`config.mk`:
```
export PLATFORM = ihp-sg13g2
export DESIGN_NAME = branch_ctrl
export DESIGN_NICKNAME = d
export VERILOG_FILES = /design/src/rtl/branch_ctrl.sv
export SDC_FILE = /design/constraint.sdc
export NUM_CORES = 1
export LEC_CHECK = 0
export ABC_AREA = 1
export CAP_MARGIN = 20
export CORE_MARGIN = 25
export CORE_UTILIZATION = 60
export DETAILED_ROUTE_END_ITERATION = 16
export DONT_BUFFER_PORTS = 1
export HOLD_SLACK_MARGIN = 0.1
export PLACE_DENSITY = 0.88
export SYNTH_ARGS = -nofsm -noshare
export SYNTH_HDL_FRONTEND = slang
export SYNTH_SLANG_ARGS = --single-unit
```
`constraint.sdc`:
```
create_clock -name clk -period 4.2 [get_ports clk]
set_clock_uncertainty 0.15 [all_clocks]
set_input_delay 0.84 -clock clk [delete_from_list [all_inputs] [get_ports clk]]
set_output_delay 0.84 -clock clk [all_outputs]
set_load 0.1 [all_outputs]
```
`src/rtl/branch_ctrl.sv`:
```
// branch_ctrl: ID-stage branch sequencer for the pipelined MIPS core.
// Waits for branch source operands (stalling ID), evaluates the condition from
// the external comparator flags, and emits a registered one-cycle redirect /
// resolve pulse. Keeps saturating resolved/taken/stall statistics.
module branch_ctrl #(
    parameter int CNT_W = 16
) (
    input  logic             clk,
    input  logic             reset,
    input  logic             flush,
    input  logic             br_valid,
    input  logic [2:0]       br_op,
    input  logic [31:0]      br_pc,
    input  logic [15:0]      br_imm,
    input  logic             rs_ready,
    input  logic             rt_ready,
    input  logic [31:0]      rs_val,
    input  logic [31:0]      rt_val,
    output logic [31:0]      cmp_a,
    output logic [31:0]      cmp_b,
    input  logic             cmp_equal,
    input  logic             cmp_ltz,
    input  logic             cmp_eqz,
    output logic             stall,
    output logic             redirect_valid,
    output logic [31:0]      redirect_pc,
    output logic             resolved,
    output logic             resolved_taken,
    output logic [CNT_W-1:0] cnt_resolved,
    output logic [CNT_W-1:0] cnt_taken,
    output logic [CNT_W-1:0] cnt_stall
);

    localparam logic [2:0] OP_BEQ  = 3'd0;
    localparam logic [2:0] OP_BNE  = 3'd1;
    localparam logic [2:0] OP_BLEZ = 3'd2;
    localparam logic [2:0] OP_BGTZ = 3'd3;
    localparam logic [2:0] OP_BLTZ = 3'd4;
    localparam logic [2:0] OP_BGEZ = 3'd5;

    typedef enum logic [0:0] {
        ST_IDLE = 1'b0,
        ST_WAIT = 1'b1
    } state_e;

    // Operands needed by each op: two-register compares need rs and rt,
    // compare-with-zero ops need rs only, reserved ops need nothing.
    function automatic logic ops_ready(input logic [2:0] op, input logic rs_rdy,
                                       input logic rt_rdy);
        logic rdy;
        case (op)
            OP_BEQ, OP_BNE:                     rdy = rs_rdy & rt_rdy;
            OP_BLEZ, OP_BGTZ, OP_BLTZ, OP_BGEZ: rdy = rs_rdy;
            default:                            rdy = 1'b1;
        endcase
        return rdy;
    endfunction

    // Branch condition from the comparator flags; reserved ops never take.
    function automatic logic branch_taken(input logic [2:0] op, input logic eq,
                                          input logic ltz, input logic eqz);
        logic tk;
        case (op)
            OP_BEQ:  tk = eq;
            OP_BNE:  tk = ~eq;
            OP_BLEZ: tk = ltz | eqz;
            OP_BGTZ: tk = ~ltz & ~eqz;
            OP_BLTZ: tk = ltz;
            OP_BGEZ: tk = ~ltz;
            default: tk = 1'b0;
        endcase
        return tk;
    endfunction

    // Target = pc + 4 + sext(imm) * 4, wrapping modulo 2^32.
    function automatic logic [31:0] branch_target(input logic [31:0] pc,
                                                  input logic [15:0] imm);
        return pc + 32'd4 + {{14{imm[15]}}, imm, 2'b00};
    endfunction

    // Saturating increment: holds at all-ones instead of wrapping.
    function automatic logic [CNT_W-1:0] sat_inc(input logic [CNT_W-1:0] c);
        logic [CNT_W-1:0] r;
        if (&c) begin
            r = c;
        end else begin
            r = c + {{(CNT_W-1){1'b0}}, 1'b1};
        end
        return r;
    endfunction

    state_e             state_q, state_d;
    logic [2:0]         op_q;
    logic [31:0]        pc_q;
    logic [15:0]        imm_q;

    logic [2:0]         op_s;
    logic [31:0]        pc_s;
    logic [15:0]        imm_s;
    logic               active_s;
    logic               ready_s;
    logic               stall_s;
    logic               decide_s;
    logic               taken_s;

    logic               resolved_q;
    logic               resolved_taken_q;
    logic               redirect_valid_q;
    logic [31:0]        redirect_pc_q;
    logic [CNT_W-1:0]   cnt_resolved_q;
    logic [CNT_W-1:0]   cnt_taken_q;
    logic [CNT_W-1:0]   cnt_stall_q;

    // The comparator always sees the live forwarded operands.
    assign cmp_a = rs_val;
    assign cmp_b = rt_val;

    // Select the branch being worked on: the latched one while waiting, else live ID.
    always_comb begin
        op_s     = br_op;
        pc_s     = br_pc;
        imm_s    = br_imm;
        active_s = br_valid;
        if (state_q == ST_WAIT) begin
            op_s     = op_q;
            pc_s     = pc_q;
            imm_s    = imm_q;
            active_s = 1'b1;
        end else begin
            op_s     = br_op;
            pc_s     = br_pc;
            imm_s    = br_imm;
            active_s = br_valid;
        end
    end

    assign ready_s = ops_ready(op_s, rs_ready, rt_ready);

    // State register.
    always_ff @(posedge clk or negedge reset) begin
        if (!reset) begin
            state_q <= ST_IDLE;
        end else begin
            state_q <= state_d;
        end
    end

    // Next-state logic: flush always returns to IDLE.
    always_comb begin
        state_d = state_q;
        if (flush) begin
            state_d = ST_IDLE;
        end else begin
            case (state_q)
                ST_IDLE: begin
                    if (br_valid && !ready_s) begin
                        state_d = ST_WAIT;
                    end else begin
                        state_d = ST_IDLE;
                    end
                end
                ST_WAIT: begin
                    if (ready_s) begin
                        state_d = ST_IDLE;
                    end else begin
                        state_d = ST_WAIT;
                    end
                end
                default: state_d = ST_IDLE;
            endcase
        end
    end

    // Output logic: stall while operands are missing (forced low in reset and on flush).
    always_comb begin
        stall_s  = 1'b0;
        decide_s = 1'b0;
        taken_s  = 1'b0;
        if (reset && !flush && active_s) begin
            stall_s  = ~ready_s;
            decide_s = ready_s;
            taken_s  = ready_s & branch_taken(op_s, cmp_equal, cmp_ltz, cmp_eqz);
        end else begin
            stall_s  = 1'b0;
            decide_s = 1'b0;
            taken_s  = 1'b0;
        end
    end

    assign stall = stall_s;

    // Capture the branch fields when ID has to wait for operands.
    always_ff @(posedge clk or negedge reset) begin
        if (!reset) begin
            op_q  <= 3'd0;
            pc_q  <= 32'd0;
            imm_q <= 16'd0;
        end else if (state_q == ST_IDLE && br_valid && !ready_s && !flush) begin
            op_q  <= br_op;
            pc_q  <= br_pc;
            imm_q <= br_imm;
        end else begin
            op_q  <= op_q;
            pc_q  <= pc_q;
            imm_q <= imm_q;
        end
    end

    // Register the decision: one-cycle resolve/redirect pulses, sticky target.
    always_ff @(posedge clk or negedge reset) begin
        if (!reset) begin
            resolved_q       <= 1'b0;
            resolved_taken_q <= 1'b0;
            redirect_valid_q <= 1'b0;
            redirect_pc_q    <= 32'd0;
        end else begin
            resolved_q       <= decide_s;
            resolved_taken_q <= taken_s;
            redirect_valid_q <= taken_s;
            if (taken_s) begin
                redirect_pc_q <= branch_target(pc_s, imm_s);
            end else begin
                redirect_pc_q <= redirect_pc_q;
            end
        end
    end

    // Saturating statistics counters.
    always_ff @(posedge clk or negedge reset) begin
        if (!reset) begin
            cnt_resolved_q <= {CNT_W{1'b0}};
            cnt_taken_q    <= {CNT_W{1'b0}};
            cnt_stall_q    <= {CNT_W{1'b0}};
        end else begin
            cnt_resolved_q <= decide_s ? sat_inc(cnt_resolved_q) : cnt_resolved_q;
            cnt_taken_q    <= taken_s  ? sat_inc(cnt_taken_q)    : cnt_taken_q;
            cnt_stall_q    <= stall_s  ? sat_inc(cnt_stall_q)    : cnt_stall_q;
        end
    end

    assign resolved       = resolved_q;
    assign resolved_taken = resolved_taken_q;
    assign redirect_valid = redirect_valid_q;
    assign redirect_pc    = redirect_pc_q;
    assign cnt_resolved   = cnt_resolved_q;
    assign cnt_taken      = cnt_taken_q;
    assign cnt_stall      = cnt_stall_q;

endmodule

```
Yosys cells after proc, flatten, opt, wreduce, memory -nomap -nowiden:

Cells that the tools add are included.

* register bits: 134
* bits in latches: 0
* memory bits (writable): 0
* ROM bits: 0
* input port bits: 124
* output and inout bits: 148
* logic and storage cells: 63
* memories kept: 0

* $add $sub $neg: 5
* multipliers: 0
* div/mod/pow operators: 0
* magnitude comparators: 0
* equality and inequality tests: 5
* shifts and indexed selects: 0
* muxes and demuxes: 14
* bitwise gates (word level): 12
* reduce and logical (&&, ||, !) cells: 17

Operators with widths (count)
* 16-bit by 1-bit adder with 16-bit output, second input constant: 3
* 16-bit AND reduction: 3
* 32-bit by 3-bit adder with 32-bit output, second input constant: 1
* 32-bit adder: 1
* 32-bit two-way mux: 1
* 16-bit two-way mux: 1
* 1-bit two-way mux: 8
* 1-bit NOT: 8
* 3-bit by 2-bit == test with 1-bit output, second input constant: 2
* 3-bit == test, second input constant: 2
* 1-bit logical AND: 6
* 1-bit case mux with 6 select lines: 1
* 2-bit AND reduction: 3
* 1-bit case mux with 2 select lines: 2
* 4-bit OR reduction: 1
* 1-bit bitwise AND: 3
* 3-bit by 1-bit == test with 1-bit output, second input constant: 1
* 3-bit logical NOT: 1
* 3-bit two-way mux: 1
* 1-bit logical NOT: 2
* 2-bit OR reduction: 1
* 1-bit bitwise OR: 1

Longest topological paths before layout:

Gate-level depths: netlist of run 1.

* depth after elaboration: 9
* gate-level depth with buffers: 39
* mapped depth without buffers: 38

Least setup slack after synthesis of run 1:

OpenSTA, ideal clock, no wires.

* path kind: input-to-reg
* from: in br_pc[5]
* to: reg redirect_pc_q[30], in the netlist redirect_pc[30]
* library setup time: 0.119 ns
* data arrival time: 2.756 ns
* data required time: 3.931 ns
* setup slack: 1.174 ns
* stages on the path: 34
* path buffers: 0
* path through: inv_1 -> nand2_1 -> nand2_1 -> nor2_1 -> xnor2_1 -> nand3_1 -> nand2_1 -> nand3_1 -> nand2_2 -> nand3_1 -> nand2_2 -> nand2_2 -> nand2_2 -> nand2_2 -> nand2_2 -> nand2_2 -> nand2_2 -> nand2_2 -> nand2_2 -> nand3_1 -> nand2_2 -> nand2_2 -> nand2_2 -> nand2_2 -> nand2_2 -> nand2_2 -> nand2_2 -> nand2_2 -> nand2_2 -> nand2_2 -> o21ai_1 -> xnor2_1 -> nand2_1 -> nand2_1

* cells in the longest elaborated chain, start to end: 3

Ends and longest elaborated chain
* from (decl): RTL line 13 `input logic [31:0] br_pc,`
* 32-bit two-way mux: RTL line 124 `if (state_q == ST_WAIT) begin`
* 32-bit by 3-bit adder with 32-bit output: RTL line 78 `return pc + 32'd4 + {{14{imm[15]}}, imm, 2'b00};`
* 32-bit adder: RTL line 78
* to (signal assigned): RTL line 221 `redirect_pc_q <= branch_target(pc_s, imm_s);`
* to (signal assigned): RTL line 223 `redirect_pc_q <= redirect_pc_q;`
* to (decl): RTL line 109 `logic [31:0] redirect_pc_q;`

No other way between the ends.
A chain may end at the register's enable or synchronous reset.

Worst setup path after layout of run 1:

* from: reg state_q
* to: reg redirect_pc_q[31], in the netlist redirect_pc[31]

* cells in the longest elaborated chain, start to end: 6
* elaborated cells on any way between the ends: 20
* those cells by class: add/sub (2); eq/ne (5); mux (8); bitwise (1); reduce/logical (4)

Ends and longest elaborated chain
* from (decl): RTL line 92 `state_e state_q, state_d;`
* from (signal assigned): RTL line 144 `state_q <= state_d;`
* branches (longest 6 deep; another with 32-bit by 3-bit adder with 32-bit output)

Parallel ways; which one is timed is not known. The select of a mux whose other input is x is not followed.

==> results of run 1 <==
per-layer routing:
metal	share of wire	GRT usage
Metal5	0	0
Metal4	0.028	0.00169
Metal3	0.46	0.140
Metal2	0.51	0.201
layout by cell type, fill, tap and decap left out, drive strengths merged:
cell type  instances
a21oi             60
nand2b            38
xor2              35
or2                1
inv              116
nor2              99
nand3             22
dfrbpq           134
mux2              37
nor2b             12
nand3b             1
a21o               2
nand2            170
o21ai             71
xnor2             57
and3               1
nor3               5
buf               88
and2               6
nand4              1
a22oi              2
layout make-up:
class / count / area, um^2
clock inverter: 6 / 32.7
timing repair buffer: 39 / 283
multi-input combinational: 620 / 6070
fill: 1082 / 8020
inverter: 110 / 604
clock buffer: 49 / 1500
sequential: 134 / 6560
stage by stage:
step           instances  power (mW)   util  worst slack (ns)
6_report             958        5.22  0.653              1.03
5_1_grt              958        5.42  0.653             0.655
4_1_cts              958        5.25  0.653              1.00
3_5_place_dp         903        3.64  0.586             0.883
3_3_place_gp         903        3.61  0.586             0.984
2_1_floorplan        960        3.60      -              1.17
critical path: cells and delay by family (launching register included):
kind / cells / cell delay (ns)
XOR/XNOR: 1 / 0.18
buffers and inverters: 3 / 0.41
flip-flops: 1 / 0.29
AND/OR/NAND/NOR: 33 / 2.03
path summary, 6_finish.rpt:
path	from	endpoint	slack [ns]
setup / recovery	state_q	redirect_pc[31]	1.03
setup reg to reg	state_q	redirect_pc[31]	1.03
hold reg to reg	pc_q[2]	pc_q[2]	0.14
min in group asynchronous	reset	pc_q[20]	0.43
hold / removal	pc_q[2]	pc_q[2]	0.14
max in group asynchronous	reset	pc_q[2]	3.32
logic make-up after synthesis:
logic type             Yosys count  synth area share
buffers and inverters          206             0.103
flip-flops                     134             0.466
XOR/XNOR                        92            0.0947
multiplexers                    37            0.0476
AO/OA/AOI/OAI                  135            0.0877
AND/OR/NAND/NOR                356             0.201
report_power, final:
group | switching (mW) | internal [mW]
combinational | 0.285 | 0.257
sequential | 0.916 | 2.16
clock | 0.463 | 1.13
sequential cells by signal, summed over array words and instances (netlist names):
signal,flops
redirect_pc,32
pc_q,32
cnt_taken,16
imm_q,16
cnt_resolved,16
redirect_valid,1
resolved,1
cnt_stall,16
state_q,1
op_q,3
==> results_tabular.tex, run 1 <==
\begin{tabular}{lr}
\hline
Metric & Value \\
\hline
\multicolumn{2}{l}{\textbf{Synthesis}} \\
\quad Area of the mapped netlist & 14100 um\^{}2 \\
\quad Distinct cell type count of the synthesized netlist & 28 \\
\quad Flops \& latches, synth & 134 \\
\quad Primary flip-flop cell chosen by synthesis mapping & dfrbpq\_1 \\
\quad Area share of the largest cell type after synthesis & 0.466 \\
\quad Synthesized area per cell & 14.7 um\^{}2 \\
\quad Count of synthesis-stage warnings from yosys & 1 \\
\quad Net count after synthesis & 1084 \\
\quad Gate count after technology mapping & 960 \\
\quad Library cell with the highest instance count after synthesis & nand2\_1 \\
\quad Most instantiated cells after synthesis & nand2\_1, dfrbpq\_1, inv\_1, nor2\_1, buf\_1 \\
\quad Share of synthesized area occupied by flip-flops and latches & 0.466 \\
\quad Top area cells in the synthesized netlist & dfrbpq\_1, nand2\_1, xnor2\_1 \\
\quad Dominant cell type by area after synthesis & dfrbpq\_1 \\
\multicolumn{2}{l}{\textbf{Worst setup path}} \\
\quad R2R depth & 37 \\
\quad Required @ worst endpoint & 4.29 ns \\
\quad CP peak stage delay & 0.29 ns \\
\quad Slowest-stage cell, CP & dfrbpq\_1 \\
\quad Type of the worst setup path & flip-flop to flip-flop \\
\quad CP Capture Type & flip-flop \\
\quad Critical path data arrival time & 3.26 ns \\
\quad Most numerous cell on the critical path & nand2\_2 \\
\quad Nature of the critical path startpoint & flip-flop \\
\quad Worst-path maximum fanout & 8 \\
\multicolumn{2}{l}{\textbf{Global routing}} \\
\quad Largest net degree at the start of global routing & 136 \\
\quad Vias in the first global route & 5842 \\
\quad Wire length of the first global-routing pass & 40300 um \\
\quad GR Overflow Total & 0 \\
\quad Initial antenna violation count & 0 \\
\quad Total routing usage reported by global routing & 0.0839 \\
\multicolumn{2}{l}{\textbf{STA}} \\
\quad Share of the cycle needed by the critical path after routing & 0.754 \\
\quad Max Slew Vio Count & 0 \\
\quad Number of max-fanout violations in the final report & 1 \\
\quad Relative slew slack & 0.675 \\
\quad Number of hold-slack violations in the final timing report & 0 \\
\quad Final count of negative-setup-slack endpoints & 0 \\
\quad Clock period minus final worst setup slack & 3.17 ns \\
\quad Tightest hold margin & 0.137 ns \\
\quad Setup repair after global routing missed its margin & false \\
\quad Peak Freq & 316 MHz \\
\quad Setup TNS & 0 ns \\
\quad Slew at the pin closest to its max-slew limit & 0.816 ns \\
\multicolumn{2}{l}{\textbf{Min path}} \\
\quad Number of cells traversed by the worst hold path & 2 \\
\quad Class of the most critical hold timing path & flip-flop to flip-flop \\
\multicolumn{2}{l}{\textbf{Final layout}} \\
\quad Growth of design area from synthesis to finish & 6.86\% \\
\quad Share of final-layout standard cells stronger than drive strength 1 & 0.0752 \\
\quad Number of nets in the layout & 1078 \\
\quad Final Instance Area & 15100 um\^{}2 \\
\quad Ant diodes & 0 \\
\multicolumn{2}{l}{\textbf{Power and ir drop}} \\
\quad Ratio of total power to cell area & 346 nW/um\^{}2 \\
\quad Lkg Pwr & 615 nW \\
\quad Peak supply drop & 3.44 mV \\
\multicolumn{2}{l}{\textbf{Place}} \\
\quad I/O Buffers & 0 \\
\quad Post-detail-place hpwl & 19500 um \\
\quad Instance area after placement & 13500 um\^{}2 \\
\quad Weighted congestion reported at the end of routability-driven placement & 0.544 \\
\multicolumn{2}{l}{\textbf{Clock tree}} \\
\quad Clock buffer depth & 3 \\
\quad Clock sink count & 134 \\
\quad Post-CTS Hold Buffers & 0 \\
\quad Buffer count from post-CTS setup fixing & 0 \\
\quad H-tree level count & 5 \\
\quad Reg clk slew, reported paths & 0.02 ns \\
\quad Total of cells resized after clock tree synthesis & 0 \\
\quad TritonCTS Buffers & 49 \\
\quad CTS tree & built \\
\quad Clock root buffer & buf\_8 \\
\quad Clock network latency to the later pin of the worst-skew pair & 0.37 ns \\
\multicolumn{2}{l}{\textbf{Floorplanning}} \\
\quad Chip width & 203 um \\
\quad Floorplan die area & 41300 um\^{}2 \\
\quad Tapcell Cnt & 0 \\
\quad Starting utilization of the core area & 0.611 \\
\quad Core Footprint & 23100 um\^{}2 \\
\quad Number of ports placed on the die boundary & 272 \\
\quad Number of rows created at floorplan & 40 \\
\quad Die Y-Extent & 203 um \\
\multicolumn{2}{l}{\textbf{Detailed routing}} \\
\quad Via count of the routed design & 5701 \\
\quad Drt via density & 5.95 \\
\quad Metal4 WL post-DR & 711 um \\
\quad Total DRC errors in the routed layout & 0 \\
\quad Detailed Route WL & 25700 um \\
\quad Metal2 WL & 13100 um \\
\quad Post-detailed-route wirelength per cell & 26.9 um \\
\quad Post-route antenna net violation count & 0 \\
\quad Number of design-rule violations left by the first detailed-router iteration & 311 \\
\quad Routed length on Metal3 & 11900 um \\
\quad First-pass DRT Iterations & 4 \\
\multicolumn{2}{l}{\textbf{Outcome}} \\
\quad Outcome & finished with violations \\
\quad Violated checks & fanout limit \\
\multicolumn{2}{l}{\textbf{Flow run}} \\
\quad Number of max-cap violations & 0 \\
\hline
\end{tabular}
Note: power is estimated with default switching activity, not from simulation.
==> run 2, diff against run 1 <==
CORE_UTILIZATION = 57   (was 60)
PLACE_DENSITY = 0.87   (was 0.88)
clock period = 2.71 ns   (was 4.2 ns; I/O delays follow)
==> results_tabular.tex, run 2 (same netlist as run 1, synthesis figures left out) <==
\begin{tabular}{lr}
\hline
Metric & Value \\
\hline
\multicolumn{2}{l}{\textbf{STA}} \\
\quad Number of hold-slack violations in the final timing report & 0 \\
\quad Peak Freq & 373 MHz \\
\quad Slew at the pin closest to its max-slew limit & 0.818 ns \\
\quad Share of the cycle needed by the critical path after routing & 0.989 \\
\quad Relative slew slack & 0.674 \\
\quad Number of max-fanout violations in the final report & 1 \\
\quad Setup repair after global routing missed its margin & true \\
\quad Worst setup slack after layout & 0.0299 ns \\
\quad Clock period minus final worst setup slack & 2.68 ns \\
\quad Max Slew Vio Count & 0 \\
\quad Final count of negative-setup-slack endpoints & 0 \\
\multicolumn{2}{l}{\textbf{Power and ir drop}} \\
\quad Peak supply drop & 9.97 mV \\
\quad Ratio of total power to cell area & 507 nW/um\^{}2 \\
\quad Lkg Pwr & 625 nW \\
\multicolumn{2}{l}{\textbf{Place}} \\
\quad Cell count after placement & 997 \\
\quad Weighted congestion reported at the end of routability-driven placement & 0.555 \\
\quad Dpl ws & -0.176 ns \\
\quad Post-detail-place hpwl & 21000 um \\
\quad Instance area after placement & 14400 um\^{}2 \\
\quad I/O Buffers & 0 \\
\multicolumn{2}{l}{\textbf{Flow run}} \\
\quad Number of max-cap violations & 0 \\
\multicolumn{2}{l}{\textbf{Global routing}} \\
\quad Initial antenna violation count & 0 \\
\quad GR Overflow Total & 0 \\
\quad Wire length of the first global-routing pass & 42900 um \\
\quad Vias in the first global route & 6175 \\
\quad Total routing usage reported by global routing & 0.0881 \\
\quad Largest net degree at the start of global routing & 136 \\
\multicolumn{2}{l}{\textbf{Detailed routing}} \\
\quad Routed length on Metal3 & 12700 um \\
\quad Metal2 WL & 15000 um \\
\quad First-pass DRT Iterations & 4 \\
\quad Drt via density & 5.78 \\
\quad Post-detailed-route wirelength per cell & 26.6 um \\
\quad Total DRC errors in the routed layout & 0 \\
\quad Via count of the routed design & 6213 \\
\quad Metal4 WL post-DR & 903 um \\
\quad Detailed Route WL & 28600 um \\
\quad Number of design-rule violations left by the first detailed-router iteration & 342 \\
\quad Post-route antenna net violation count & 0 \\
\multicolumn{2}{l}{\textbf{Clock tree}} \\
\quad Clock sink count & 134 \\
\quad CTS tree & built \\
\quad Clock buffer depth & 3 \\
\quad Clock network latency to the later pin of the worst-skew pair & 0.38 ns \\
\quad Reg clk slew, reported paths & 0.02 ns \\
\quad H-tree level count & 5 \\
\quad Clock root buffer & buf\_8 \\
\quad TritonCTS Buffers & 49 \\
\multicolumn{2}{l}{\textbf{Worst setup path}} \\
\quad Type of the worst setup path & flip-flop to flip-flop \\
\quad Launch point of the worst reg-to-reg path & state\_q \\
\quad Worst-path maximum fanout & 8 \\
\quad CP peak stage delay & 0.23 ns \\
\quad Required @ worst endpoint & 2.81 ns \\
\quad Reg2Reg Setup Slack & 0.03 ns \\
\quad CP Capture Type & flip-flop \\
\quad R2R depth & 38 \\
\quad Slowest-stage cell, CP & dfrbpq\_2 \\
\quad Critical path data arrival time & 2.78 ns \\
\quad Worst flop-to-flop path endpoint & redirect\_pc[31] \\
\quad Most numerous cell on the critical path & nand2\_2 \\
\quad Nature of the critical path startpoint & flip-flop \\
\multicolumn{2}{l}{\textbf{Floorplanning}} \\
\quad Starting utilization of the core area & 0.581 \\
\quad Floorplan die area & 43000 um\^{}2 \\
\quad Number of ports placed on the die boundary & 272 \\
\quad Die Y-Extent & 207 um \\
\quad Core Footprint & 24300 um\^{}2 \\
\quad Chip width & 207 um \\
\quad Number of rows created at floorplan & 41 \\
\quad Tapcell Cnt & 0 \\
\multicolumn{2}{l}{\textbf{Final layout}} \\
\quad Final Instance Area & 16300 um\^{}2 \\
\quad Cell Count, Final, Fillers Out & 1074 \\
\quad Growth of design area from synthesis to finish & 15.7\% \\
\quad Layout Utilization & 0.673 \\
\quad Ant diodes & 0 \\
\quad Most common library cell in the layout ignoring fill and taps & dfrbpq\_1 \\
\quad Number of nets in the layout & 1194 \\
\quad Most frequent cells in the layout & dfrbpq\_1, buf\_1, nand2\_1 \\
\quad Share of final-layout standard cells stronger than drive strength 1 & 0.115 \\
\multicolumn{2}{l}{\textbf{Min path}} \\
\quad Class of the most critical hold timing path & input pin to async pin \\
\multicolumn{2}{l}{\textbf{Outcome}} \\
\quad Violated checks & fanout limit \\
\quad Outcome & finished with violations \\
\hline
\end{tabular}
[run 2: cell types whose count changed in the layout (fill, tap and decap cells not counted), sizes merged]
cell	previous run	this run
buf	88	198
dlygate4sd3	0	6
[run 2: critical path, delay by kind of cell, from the launching register on]
| family | cells | cell delay (ns) |
|---|---|---|
| buf+inv | 2 | 0.18 |
| flops | 1 | 0.23 |
| simple gates | 36 | 2.01 |
[run 2: per-layer routing]
metal,global-route usage,vias up,share of wire
Metal5,0,-,0.00084
Metal2,0.218,2793,0.52
Metal3,0.141,155,0.44
Metal4,0.00270,4,0.032
Metal1,-,3261,-
[run 2: what timing repair did]
item                       4_1_cts  5_1_grt
setup buffers                    0       16
hold buffers                     0        6
hold endpoints to repair         0        6
setup endpoints to repair        3       23
pin swaps                        0       18
gates resized for setup          1       42
[run 2: how the worst max path moves through the flow]
stage             start               to  depth (start not counted)  slack (ns)
3_3_place_gp   br_pc[4]  redirect_pc[30]                         35       -0.07
5_1_grt         state_q  redirect_pc[30]                         37       -0.13
6_report        state_q  redirect_pc[31]                         38        0.03
4_1_cts         state_q  redirect_pc[30]                         37       0.005
2_1_floorplan  br_pc[4]  redirect_pc[30]                         35       0.004
3_5_place_dp   br_pc[4]  redirect_pc[30]                         35       -0.18
[run 2: power by group]
part | total [mW] | internal [mW] | switching [mW]
Sequential | 4.36 | 3.35 | 1.01
Combinational | 1.42 | 0.502 | 0.921
Clock | 2.49 | 1.75 | 0.731
[run 2: final cells by class]
type / instances / area [um^2]
Sequential cell: 134 / 6570
Clock buffer: 49 / 1500
Clock inverter: 6 / 32.7
Fill cell: 1114 / 7940
Multi-Input combinational cell: 620 / 6200
Inverter: 110 / 613
Timing Repair Buffer: 155 / 1400
[run 2: stage by stage]
step                      TNS, ns  hold WS, ns  power [mW]
final                           0        0.134        8.27
after floorplan                 0        0.116        5.57
after global routing       -0.481        0.100        8.60
after global placement     -0.184        0.126        5.70
after CTS                       0        0.138        8.27
after detailed placement   -0.715        0.131        5.76
==> run 3, diff against run 2 <==
CORE_ASPECT_RATIO = 1.2   (was default)
==> results_tabular.tex, run 3 (same netlist as run 1, synthesis figures left out) <==
\begin{tabular}{lr}
\hline
Metric & Value \\
\hline
\multicolumn{2}{l}{\textbf{Detailed routing}} \\
\quad Detailed Route WL & 26800 um \\
\quad Post-detailed-route wirelength per cell & 24.9 um \\
\quad Number of design-rule violations left by the first detailed-router iteration & 428 \\
\quad First-pass DRT Iterations & 4 \\
\quad Metal4 WL post-DR & 1160 um \\
\quad Drt via density & 5.75 \\
\quad Metal2 WL & 14900 um \\
\quad Routed length on Metal3 & 10800 um \\
\quad Total DRC errors in the routed layout & 0 \\
\quad Via count of the routed design & 6201 \\
\quad Post-route antenna net violation count & 0 \\
\multicolumn{2}{l}{\textbf{Outcome}} \\
\quad Violated checks & fanout limit \\
\quad Outcome & finished with violations \\
\multicolumn{2}{l}{\textbf{Floorplanning}} \\
\quad Die Y-Extent & 222 um \\
\quad Floorplan die area & 43000 um\^{}2 \\
\quad Number of rows created at floorplan & 45 \\
\quad Chip width & 194 um \\
\quad Starting utilization of the core area & 0.579 \\
\quad Tapcell Cnt & 0 \\
\quad Core Footprint & 24300 um\^{}2 \\
\quad Number of ports placed on the die boundary & 272 \\
\multicolumn{2}{l}{\textbf{Final layout}} \\
\quad Most common library cell in the layout ignoring fill and taps & buf\_1 \\
\quad Combined area of the multi-input logic cells & 6190 um\^{}2 \\
\quad Fillcell total & 1142 \\
\quad Share of final-layout standard cells stronger than drive strength 1 & 0.113 \\
\quad Number of nets in the layout & 1199 \\
\quad Most frequent cells in the layout & buf\_1, dfrbpq\_1, nand2\_1 \\
\quad Ant diodes & 0 \\
\quad Growth of design area from synthesis to finish & 14.8\% \\
\quad Sequential cell area & 6570 um\^{}2 \\
\multicolumn{2}{l}{\textbf{Global routing}} \\
\quad Initial antenna violation count & 0 \\
\quad Vias in the first global route & 6135 \\
\quad Total routing usage reported by global routing & 0.0828 \\
\quad GR Overflow Total & 0 \\
\quad Largest net degree at the start of global routing & 136 \\
\quad Wire length of the first global-routing pass & 40900 um \\
\multicolumn{2}{l}{\textbf{STA}} \\
\quad Worst setup slack after layout & 0.0808 ns \\
\quad Share of the cycle needed by the critical path after routing & 0.970 \\
\quad Final count of negative-setup-slack endpoints & 0 \\
\quad Number of hold-slack violations in the final timing report & 0 \\
\quad Tightest hold margin & 0.135 ns \\
\quad Slew at the pin closest to its max-slew limit & 0.840 ns \\
\quad Number of max-fanout violations in the final report & 1 \\
\quad Peak Freq & 380 MHz \\
\quad Clock period minus final worst setup slack & 2.63 ns \\
\quad Max Slew Vio Count & 0 \\
\quad Relative slew slack & 0.665 \\
\quad Setup repair after global routing missed its margin & true \\
\multicolumn{2}{l}{\textbf{Clock tree}} \\
\quad Clock sink count & 134 \\
\quad Reg clk slew, reported paths & 0.02 ns \\
\quad H-tree level count & 5 \\
\quad Clock network latency to the later pin of the worst-skew pair & 0.36 ns \\
\quad CTS tree & built \\
\quad Clock root buffer & buf\_8 \\
\quad Clock buffer depth & 3 \\
\quad TritonCTS Buffers & 49 \\
\multicolumn{2}{l}{\textbf{Power and ir drop}} \\
\quad Internal power summed over all cells & 5.60 mW \\
\quad Sw Share & 0.319 \\
\quad Peak supply drop & 9.48 mV \\
\quad Share of total power in combinational logic & 0.171 \\
\quad Lkg Pwr & 634 nW \\
\quad Pwr Total & 8.23 mW \\
\quad Part of the power in the clock network & 0.299 \\
\quad Net Switching & 2.63 mW \\
\quad Ratio of total power to cell area & 509 nW/um\^{}2 \\
\quad Sequential power share & 0.530 \\
\multicolumn{2}{l}{\textbf{Worst setup path}} \\
\quad CP peak stage delay & 0.22 ns \\
\quad Slowest-stage cell, CP & dfrbpq\_2 \\
\quad Required @ worst endpoint & 2.80 ns \\
\quad Buf+Inv Stages, Crit Path & 2 \\
\quad Critical path data arrival time & 2.72 ns \\
\quad Type of the worst setup path & flip-flop to flip-flop \\
\quad CP top delay family & simple AND/OR/NAND/NOR gates \\
\quad Worst-path maximum fanout & 6 \\
\quad CP Capture Type & flip-flop \\
\quad Most numerous cell on the critical path & nand2\_2 \\
\quad Nature of the critical path startpoint & flip-flop \\
\multicolumn{2}{l}{\textbf{Place}} \\
\quad Weighted congestion reported at the end of routability-driven placement & 0.496 \\
\quad Post-detail-place hpwl & 20500 um \\
\quad Dpl ws & -0.152 ns \\
\quad I/O Buffers & 0 \\
\multicolumn{2}{l}{\textbf{Flow run}} \\
\quad Number of max-cap violations & 0 \\
\multicolumn{2}{l}{\textbf{Min path}} \\
\quad Class of the most critical hold timing path & flip-flop to flip-flop \\
\hline
\end{tabular}
## run 3: changes by cell type in the layout (fill, tap and decap cells not counted), moves of 2 or more
cell / delta
dlygate4sd3_1: -6
buf_16: -2
nand2_2: -3
nand2_1: +3
buf_2: +4
buf_4: +2
buf_8: -3
buf_1: +10
## run 3: path summary, 6_finish.rpt
path	startpoint	to	slack, ns	cells after the start
min in group asynchronous	reset	cnt_stall[6]	0.15	0
hold reg to reg	pc_q[4]	pc_q[4]	0.13	2
max in group asynchronous	reset	pc_q[15]	2.13	0
setup / recovery	state_q	redirect_pc[30]	0.08	36
setup reg to reg	state_q	redirect_pc[30]	0.08	36
hold / removal	pc_q[4]	pc_q[4]	0.13	2
## run 3: worst min-delay path, delay by kind of cell (launching register included)
family          cells  cell delay [ns]
compound gates      1             0.04
flops               1             0.17
simple gates        1             0.04
## run 3: power by group through the flow
| stage | Combinational (mW) | Clock, mW | Sequential (mW) |
|---|---|---|---|
| 6_report | 1.41 | 2.46 | 4.36 |
| 5_1_grt | 1.54 | 2.58 | 4.41 |
| 4_1_cts | 1.37 | 2.48 | 4.38 |
| 3_5_place_dp | 1.36 | 0 | 4.39 |
| 3_3_place_gp | 1.32 | 0 | 4.38 |
| 2_1_floorplan | 0.905 | 0 | 4.67 |
## run 3: repair_timing
item | in CTS | in global routing
setup buffers | 0 | 17
setup endpoints to repair | 1 | 11
resized for setup | 1 | 44
gates cloned | 0 | 0
hold buffers | 0 | 0
pin swaps | 1 | 21
## run 3: area by class of cell
type | count | area share
multi-input cells | 620 | 0.383
inverters | 110 | 0.0374
repair buffers | 160 | 0.0790
clock buffers | 49 | 0.0930
clock inverters | 6 | 0.00202
flip-flops and latches | 134 | 0.406
## run 3: through the flow
| stage | utilization | TNS [ns] | instance area (um^2) | std cells |
|---|---|---|---|---|
| 2_1_floorplan | - | 0 | 14100 | 960 |
| 3_3_place_gp | 0.590 | -0.150 | 14400 | 1009 |
| 3_5_place_dp | 0.590 | -0.601 | 14400 | 1009 |
| 4_1_cts | 0.653 | 0 | 15900 | 1064 |
| 5_1_grt | 0.665 | -0.851 | 16200 | 1079 |
| 6_report | 0.665 | 0 | 16200 | 1079 |
## run 3: layer usage
layer | GRT usage | part of all wire
Metal3 | 0.119 | 0.40
Metal4 | 0.00718 | 0.043
Metal2 | 0.217 | 0.55
Metal5 | 0 | 0.000037
